$ cat src/rtl/mul_sequencer_pkg.sv
// Shared definitions for the add/shift multiply sequencer: ALU opcodes,
// default datapath width and the sequencer state encoding.
package mul_sequencer_pkg;

  localparam int WIDTH_DEFAULT = 32;

  localparam logic [3:0] ALU_OP_ADD = 4'b0000;
  localparam logic [3:0] ALU_OP_SUB = 4'b0010;

  typedef enum logic [1:0] {
    IDLE = 2'd0,
    ITER = 2'd1,
    DONE = 2'd2
  } state_e;

endpackage

$ cat src/rtl/mul_sequencer.sv
// Iterative add/shift multiplier (MUL / MLA) that borrows an external shared
// ALU for its additions; one multiplier bit is retired per ITER cycle.
module mul_sequencer
  import mul_sequencer_pkg::*;
#(
  parameter int WIDTH = WIDTH_DEFAULT,
  parameter int ITERS = WIDTH
) (
  input  logic             clk,
  input  logic             reset,
  input  logic             start,
  input  logic             accumulate,
  input  logic [WIDTH-1:0] op_a,
  input  logic [WIDTH-1:0] op_b,
  input  logic [WIDTH-1:0] acc_in,
  output logic             busy,
  output logic             done,
  output logic [WIDTH-1:0] result,
  output logic             n_flag,
  output logic             z_flag,
  output logic [WIDTH-1:0] alu_a,
  output logic [WIDTH-1:0] alu_b,
  output logic [3:0]       alu_op,
  output logic             alu_cin,
  input  logic [WIDTH-1:0] alu_result
);

  localparam int CW = $clog2(ITERS) + 1;
  localparam logic [CW-1:0] LAST_COUNT = CW'(ITERS - 1);

  state_e           state_r;
  state_e           state_next_s;
  logic [WIDTH-1:0] prod_r;
  logic [WIDTH-1:0] mcand_r;
  logic [WIDTH-1:0] mplier_r;
  logic [CW-1:0]    count_r;
  logic [WIDTH-1:0] result_r;
  logic             n_flag_r;
  logic             z_flag_r;
  logic             busy_r;
  logic             done_r;
  logic             accept_s;

  // A start coinciding with the done pulse belongs to the finished operation and is dropped.
  assign accept_s = start & ~done_r;

  // State register
  always_ff @(posedge clk) begin
    if (reset) begin
      state_r <= IDLE;
    end else begin
      state_r <= state_next_s;
    end
  end

  // Next-state logic: fixed ITERS-cycle iteration, no early exit
  always_comb begin
    state_next_s = state_r;
    case (state_r)
      IDLE: begin
        if (accept_s) begin
          state_next_s = ITER;
        end else begin
          state_next_s = IDLE;
        end
      end
      ITER: begin
        if (count_r == LAST_COUNT) begin
          state_next_s = DONE;
        end else begin
          state_next_s = ITER;
        end
      end
      DONE:    state_next_s = IDLE;
      default: state_next_s = IDLE;
    endcase
  end

  // ALU drive: always prod + mcand; the sum is only consumed in ITER
  always_comb begin
    alu_a   = prod_r;
    alu_b   = mcand_r;
    alu_op  = ALU_OP_ADD;
    alu_cin = 1'b0;
  end

  // Datapath and registered status outputs
  always_ff @(posedge clk) begin
    if (reset) begin
      prod_r   <= {WIDTH{1'b0}};
      mcand_r  <= {WIDTH{1'b0}};
      mplier_r <= {WIDTH{1'b0}};
      count_r  <= {CW{1'b0}};
      result_r <= {WIDTH{1'b0}};
      n_flag_r <= 1'b0;
      z_flag_r <= 1'b0;
      busy_r   <= 1'b0;
      done_r   <= 1'b0;
    end else begin
      busy_r <= (state_next_s == ITER);
      done_r <= (state_r == DONE);
      case (state_r)
        IDLE: begin
          if (accept_s) begin
            mcand_r  <= op_a;
            mplier_r <= op_b;
            prod_r   <= accumulate ? acc_in : {WIDTH{1'b0}};
            count_r  <= {CW{1'b0}};
          end
        end
        ITER: begin
          if (mplier_r[0]) begin
            prod_r <= alu_result;
          end
          mcand_r  <= mcand_r << 1;
          mplier_r <= mplier_r >> 1;
          count_r  <= count_r + CW'(1);
        end
        DONE: begin
          result_r <= prod_r;
          n_flag_r <= prod_r[WIDTH-1];
          z_flag_r <= (prod_r == {WIDTH{1'b0}});
        end
        default: begin
          count_r <= {CW{1'b0}};
        end
      endcase
    end
  end

  assign busy   = busy_r;
  assign done   = done_r;
  assign result = result_r;
  assign n_flag = n_flag_r;
  assign z_flag = z_flag_r;

endmodule

$ cat config.mk
export PLATFORM = ihp-sg13g2
export DESIGN_NAME = mul_sequencer
export DESIGN_NICKNAME = d
export VERILOG_FILES = /design/src/rtl/mul_sequencer_pkg.sv /design/src/rtl/mul_sequencer.sv
export SDC_FILE = /design/constraint.sdc
export NUM_CORES = 1
export LEC_CHECK = 0
export BUFFER_PORTS_ARGS = -buffer_cell sg13g2_buf_4
export CAP_MARGIN = 20
export CORE_ASPECT_RATIO = 1.5
export CORE_UTILIZATION = 35
export DETAILED_ROUTE_END_ITERATION = 16
export GPL_TIMING_DRIVEN = 0
export MAX_ROUTING_LAYER = Metal4
export SLEW_MARGIN = 10
export SYNTH_ARGS = -nofsm -noshare
export SYNTH_HDL_FRONTEND = slang
export SYNTH_SLANG_ARGS = --single-unit
$ cat constraint.sdc
create_clock -name clk -period 1 [get_ports clk]
set_input_delay 0.2 -clock clk [delete_from_list [all_inputs] [get_ports clk]]
set_output_delay 0.2 -clock clk [all_outputs]
set_load 0.01 [all_outputs]
# ---- After elaboration in Yosys (flattened, before gate mapping)
# Index checks and enable logic that the tools add are counted.
dict set report word_totals {
  regBits 140
  inputBits 132
  output_inout_bits 105
}
dict set report classes {
  add_sub_neg 1
  eq_ne 6
  muxes 13
  bitwise 3
  reduce_logical 6
}
# operator n
set op_table {}
lappend op_table {{case mux 32 bit (2 select lines)} 3}
lappend op_table {{2-to-1 mux 32 bit} 5}
lappend op_table {{logical NOT 32 bit} 1}
lappend op_table {{case mux 6 bit (3 select lines)} 1}
lappend op_table {{adder 6 x 1 -> 6 bit (second input constant)} 1}
lappend op_table {{== test 6 x 5 -> 1 bit (second input constant)} 1}
lappend op_table {{2-to-1 mux 6 bit} 1}
lappend op_table {{== test 2 x 1 -> 1 bit (second input constant)} 2}
lappend op_table {{inequality test 2 bit (second input constant)} 2}
lappend op_table {{case mux 2 bit (2 select lines)} 1}
lappend op_table {{AND reduction 2 bit} 2}
lappend op_table {{AND reduction 3 bit} 1}
lappend op_table {{== test 2 bit (second input constant)} 1}
lappend op_table {{logical NOT 2 bit} 1}
lappend op_table {{2-to-1 mux 2 bit} 1}
lappend op_table {{inverter 1 bit} 2}
lappend op_table {{nonzero test 2 bit} 1}
lappend op_table {{bitwise AND 1 bit} 1}
lappend op_table {{2-to-1 mux 1 bit} 1}

# ---- Longest topological paths before layout
# Gate-level depths: netlist of the first run.
dict set report logic_depth {
  word_depth 5
  ltp_mapped 8
  ltp_nobuf 4
}

# ---- Worst setup path before layout of the first run
# Ideal clock, no wire load.
dict set report synth_timing {
  path_kind {flip-flop to flip-flop}
  startpoint {register busy (netlist name)}
  endpoint {register mcand_r[26] (netlist: alu_b[26])}
  setup_time_ns 0.127
  arrival_time_ns 0.826
  required_ns 0.873
  path_slack_ns 0.047
  stages_incl_launch_ff 9
  n_path_buf 4
  synth_period_minus_slack_ns 0.953
  cell_sequence {dfrbpq_1 -> buf_8 -> nand2b_2 -> buf_8 -> buf_16 -> buf_16 -> mux2_1 -> nor2_2 -> nor3_2}
}
# element line
set synth_rtl {}
lappend synth_rtl {{end signal: assignment} mul_sequencer.sv:91} ;# mcand_r <= {WIDTH{1'b0}};
lappend synth_rtl {{end signal: assignment} mul_sequencer.sv:105} ;# mcand_r <= op_a;
lappend synth_rtl {{end signal: assignment} mul_sequencer.sv:115} ;# mcand_r <= mcand_r << 1;
lappend synth_rtl {{end: declaration} mul_sequencer.sv:34} ;# logic [WIDTH-1:0] mcand_r;

# ---- Worst setup path after layout of the first run
dict set report layout_timing {
  startpoint {register state_r[1]}
  endpoint {register mcand_r[28] (netlist: alu_b[28])}
}
dict set report layout_via {
  elab_chain_cells 3
  elab_cells_between_ends 6
}
# element line
set layout_lines {}
lappend layout_lines {{start: declaration} mul_sequencer.sv:31} ;# state_e state_r;
lappend layout_lines {{start signal: assignment} mul_sequencer.sv:52} ;# state_r <= state_next_s;
lappend layout_lines {{== test 2 x 1 -> 1 bit or logical NOT 2 bit (tied branches)} mul_sequencer.sv:102} ;# case (state_r)
lappend layout_lines {{nonzero test 2 bit (no line) or inequality test 2 bit (tied branches)} -}
lappend layout_lines {{AND reduction 2 bit (no line)} -}
# Parallel ways exist; a longest one is shown, timed or not.
# A chain may end at the register's enable or synchronous reset.

==> results of run 1 <==
per-stage QoR:
| stage | setup TNS, ns | utilization, % | cell area [sq um] |
|---|---|---|---|
| 6_report | -7.89 | 61.3 | 23600 |
| 5_1_grt | -12.76 | 61.3 | 23600 |
| 3_5_place_dp | -80.48 | 48.4 | 18600 |
| 4_1_cts | -7.10 | 58.0 | 22300 |
| 2_1_floorplan | 0 | - | 14800 |
| 3_3_place_gp | -5.74 | 47.1 | 18100 |
registers in the layout (all words and copies together), names as in the netlist:
register / cells
busy: 1
mplier_r: 32
done: 1
result: 32
alu_a: 32
state_r: 1
z_flag: 1
alu_b: 32
count_r: 6
synthesized netlist by cell type, types with 3 or more instances:
library cell	n
nand2_1	101
buf_1	26
nor3_2	37
and4_1	33
o21ai_1	8
nor4_1	8
nor2_1	125
buf_8	28
nand3b_1	3
dfrbpq_1	138
a21oi_1	72
nand3_1	33
mux2_1	62
buf_2	15
nor3_1	61
nor2_2	7
or3_1	3
buf_4	8
metal layers:
metal | GRT usage [%] | up-vias | part of all wire, % | wire (microns)
Metal5 | - | - | 0 | 0
Metal4 | 0.0484 | 0 | 1.6 | 632
Metal3 | 13.8 | 132 | 42 | 16300
Metal2 | 23.8 | 3349 | 57 | 22300
Metal1 | - | 3772 | - | -
worst reg2reg max path: stages, from the launching register on:
cell and delay [ns]:
dfrbpq_2 0.19, nand2b_2 0.15, buf_16 0.13, buf_16 0.08, buf_16 0.07, buf_16 0.07
buf_16 0.08, mux2_1 0.14, nor2_2 0.03, nor3_2 0.06
power groups by stage:
stage | sequential (mW) | combinational, mW | clock [mW]
3_3_place_gp | 8.12 | 1.85 | 0
6_report | 8.11 | 2.76 | 6.84
5_1_grt | 8.14 | 2.94 | 7.24
2_1_floorplan | 8.10 | 1.04 | 0
4_1_cts | 8.10 | 2.47 | 6.92
3_5_place_dp | 8.13 | 1.93 | 0
cells by family (layout without fill, tap and decap cells):
family                 Yosys count  after routing
muxes                           62             62
DFF                            138            138
AOI/OAI and AO/OA               84             84
other                            2            143
and+or+nand+nor                420            420
buffers and inverters           81            485
area by class of cell:
class                      instances  share of cell area (%)
tie                              143                    4.40
inverter                           2                  0.0615
clock inverter                    10                   0.231
timing repair buffer             358                    26.6
buffer                            66                    5.54
sequential                       138                    28.8
clock buffer                      49                    6.37
multi-input combinational        566                    28.0
what timing repair did:
action,CTS,global route
hold buffers,1,0
endpoints found under the setup margin,139,132
pin swaps,65,83
setup buffers,33,30
hold endpoints to repair,1,0
gates resized for setup,255,155
path summary, 6_finish.rpt:
path / end / slack (ns) / start / cells after the start
worst min register to register: state_r[1] / 0.29 / count_r[5] / 1
worst min-delay path: mplier_r[31] / 0.02 / op_b[31] / 3
worst max register to register: alu_b[28] / -0.14 / state_r[1] / 9
worst max-delay path: alu_b[28] / -0.14 / state_r[1] / 9
==> run metrics, run 1 <==
Crit path buffers/inverters 5; pre-CTS WS -1.07 ns; Die X-Extent 197 microns; Clock Pin Slew Worst Setup and Hold Paths 0.03 ns; CTS Buffer Depth 3; post-DP HPWL 29200 microns; post-DR vias/cell 5.45; Max transition margin 88.2%; critical path fanouts, max 8; Leakage 1190 nW; XOR/XNOR Fraction of Synth Area 0%; status finished, violations left; vias post-DR 7253; DRC 0; WHS 0.0151 ns; Yosys top cell area share 49.0%; Ys Warns 1; Antenna diodes 0; final worst slack -0.137 ns; post-synthesis mux area share 8.16%; synth top area cells dfrbpq_1, mux2_1, nor2_1; max-fanout violation count 1; Pint 14.4 mW; first-pass GRT wire length 56100 microns; violated checks max-fanout violations, negative setup slack; Final setup viols 101; Seq pwr share 45.8%; Gate Count Post-Synth 787; commonest non-fill, non-tap cells in the layout buf_4, tiehi, dfrbpq_1; Critical Path Source Type register; Initial DRT Pass Iterations 4; clock skew 0.0126 ns; Seq cells post-synth 138; max-slew violation count 0; syn_area_per_cell 17.5 sq um; CP cell instances nand2b_2 -> buf_16 -> buf_16 -> buf_16 -> buf_16 -> buf_16 -> mux2_1 -> nor2_2 -> nor3_2; # H-tree levels 5; synthesis-to-finish area growth 71.1%; CP top delay family buffers and inverters; iteration-0 DRC count of the detailed router 398; fin crit period 1.14 ns; fmax 879 MHz; vias in the first global route 7576; slowest cell on the critical path dfrbpq_2; grt total ovfl 0; TritonCTS Buffers 49; clock share of power 38.6%; switching share of total power 18.9%; commonest non-fill, non-tap cell in the layout buf_4; Multi-input gate area 6610 sq um; Avg WL per Cell 29.5 microns; flip-flop and latch area 6790 sq um; Tot GR Track Use 12.7%; final cell count without fillers 1332; Comb power frac 15.6%; fillcell total 1891; Fin. Hold Viols 0; max-cap violation count 0; Hold Crit Class in2reg; Yosys cell types 30; Peak supply drop 9.63 mV; Power Dens Cells 751 nW/um^2; Tcrit/Tclk final 114%; WL final 39200 microns; clk sink count 138; Sw Pwr 3.35 mW; Critical Path Sink Type register; Compound-Gate Fraction of Synth Area 5.63%; Post-DRT Antenna Nets 0; Clk Latency, worst-skew pair 0.38 ns; largest family of logic cells by synthesized area simple AND/OR/NAND/NOR gates; Initial Util 35.8%; CTS tree built; worst path required time 1.24 ns; Post-Synthesis Cell Area 13800 sq um; largest net degree at the start of global routing 17; PortBufs 229; share of layout cells above drive strength 1 46.0%; worst setup path class reg2reg; final net count 1456; Synth area leader dfrbpq_1; RSZ-0062 raised after global routing true; Total Power 17.7 mW; Placement Rows 63; dpl cells 1224; Top FF cell, synth dfrbpq_1; GP Congestion 0.705; Max stage delay on crit path 0.19 ns; crit path DAT 1.38 ns; Clock Root Buffer buf_8; Simple-Gate Fraction of Synth Area 28.4%; DIE AREA 54800 sq um; initial antenna violation count 0; crit-path most repeated cell buf_16; register area share after synthesis 49.0%; # Taps 0; IO Count 237; Core Region 38500 sq um; Die Span Y 278 microns; worst slew pin tran 0.296 ns
(Power assumes the default switching activity.)
==> run 2: changes to the inputs <==
- CORE_ASPECT_RATIO: 1.5 -> 0.9
==> run 2 against run 1 <==
Global-route usage rose by 0.27 points. Die area fell by 0.48%. Register-to-register slack barely moved. Maximum frequency fell by 0.18%. Via count fell by 0.43%. Design area fell by 1.5%. Clock-buffer cell count unchanged. Final cell count unchanged. Sequential power about the same. First-iteration DRC count shrank 15%. The flow still finishes with violations (max-fanout violations, negative setup slack). Largest cell class unchanged. Largest power group unchanged.
==> run metrics, run 2 (synthesis gave the netlist of run 1 again) <==
status finished, violations left; Clock Root Buffer buf_8; TNS Setup -9.19 ns; initial antenna violation count 0; final worst slack -0.139 ns; synthesis-to-finish area growth 68.4%; Critical Path Source Type register; clk sink count 138; Clk Latency, worst-skew pair 0.37 ns; slowest cell on the critical path dfrbpq_2; Initial DRT Pass Iterations 5; first-pass GRT wire length 58600 microns; iteration-0 DRC count of the detailed router 337; WHS 0.0150 ns; Antenna diodes 0; Final setup viols 104; Total Power 17.7 mW; violated checks max-fanout violations, negative setup slack; PortBufs 229; dpl cells 1224; crit path DAT 1.38 ns; Tcrit/Tclk final 114%; WL final 39500 microns; Clock Pin Slew Worst Setup and Hold Paths 0.03 ns; fin crit period 1.14 ns; grt total ovfl 0; Initial Util 35.7%; vias in the first global route 7763; critical path fanouts, max 8; GP Congestion 0.619; Max stage delay on crit path 0.20 ns; Fin. Hold Viols 0; worst setup path class reg2reg; fillcell total 1961; vias post-DR 7222; Placement Rows 49; # H-tree levels 5; Critical Path Stages 10; worst slew pin tran 0.315 ns; Peak supply drop 26.7 mV; Crit path buffers/inverters 6; Register-to-Register Path Depth 10; fmax 878 MHz; final cell count without fillers 1332; Critical Path Sink Type register; RSZ-0062 raised after global routing true; Hold Buf Count CTS 0; Avg WL per Cell 29.7 microns; Hold Path Depth 3; max-cap violation count 0; # Taps 0; Die X-Extent 244 microns; final net count 1456; Tot GR Track Use 12.9%; clock skew 0.0116 ns; largest net degree at the start of global routing 17; Max transition margin 87.4%; Post-DRT Antenna Nets 0; CTS Buffer Depth 3; Hold Crit Class in2reg; Power Dens Cells 763 nW/um^2; crit-path most repeated cell buf_16; Leakage 1210 nW; share of layout cells above drive strength 1 43.9%; commonest non-fill, non-tap cell in the layout buf_4; commonest non-fill, non-tap cells in the layout buf_4, tiehi, dfrbpq_1; max-fanout violation count 1; flip-flop and latch area 6790 sq um; max-slew violation count 0; worst path required time 1.24 ns; CP cell instances buf_8 -> nand2b_2 -> buf_16 -> buf_16 -> buf_16 -> buf_16 -> buf_16 -> mux2_1 -> nor2_2 -> nor3_2; post-DP HPWL 30300 microns; TritonCTS Buffers 49; Multi-input gate area 6460 sq um; CTS tree built; post-DR vias/cell 5.42; DIE AREA 54500 sq um; IO Count 237; Core Region 38700 sq um; CP top delay family buffers and inverters; DRC 0; Die Span Y 223 microns
==> run 2: changes by cell type in the layout (fill, tap and decap cells not counted), sizes merged <==
cell | before | now
buf | 472 | 473
dlygate4sd3 | 1 | 0
==> run 2: through the flow <==
step | worst slack (ns) | cell area (sq um) | utilization, %
2_1_floorplan | 0.0473 | 14800 | -
3_3_place_gp | -0.181 | 18100 | 46.9
3_5_place_dp | -1.25 | 18600 | 48.2
4_1_cts | -0.173 | 22400 | 57.9
5_1_grt | -0.174 | 23200 | 60.1
6_report | -0.139 | 23200 | 60.1
==> run 2: where the power goes <==
group,switching (mW),total (mW),internal (mW)
clock,2.15,6.92,4.77
sequential,0.192,8.09,7.89
combinational,1.06,2.72,1.65
==> run 2: worst min-delay path, cell delays in order <==
cell and delay (ns):
buf_4 0.06, a22oi_1 0.06, nor2_1 0.03
==> run 2: area by class of cell <==
cell class / instances / area share (%)
sequential: 138 / 29.2
multi-input combinational: 566 / 27.8
timing repair buffer: 354 / 25.8
clock buffer: 49 / 6.47
buffer: 70 / 6.01
tie: 143 / 4.47
clock inverter: 10 / 0.234
inverter: 2 / 0.0547
==> run 2: what timing repair did <==
item / 4_1_cts / 5_1_grt
endpoints found under the hold margin: 0 / 0
pin swaps: 60 / 52
setup buffers: 42 / 18
endpoints found under the setup margin: 138 / 139
gates resized for setup: 247 / 104
==> run 2: per-layer routing <==
layer   track usage [%]  up-vias  routed length, microns
Metal5                -        -                       0
Metal4            0.109        0                     581
Metal3             15.2       98                   17400
Metal2             23.0     3363                   21600
Metal1                -     3761                       -
==> run 2: path summary, 6_finish.rpt <==
| kind | endpoint | startpoint | slack, ns |
|---|---|---|---|
| worst min-delay path | alu_b[0] | op_a[0] | 0.01 |
| worst max register to register | alu_b[30] | busy | -0.14 |
| worst max-delay path | alu_b[30] | busy | -0.14 |
| worst min register to register | result[14] | result[14] | 0.30 |
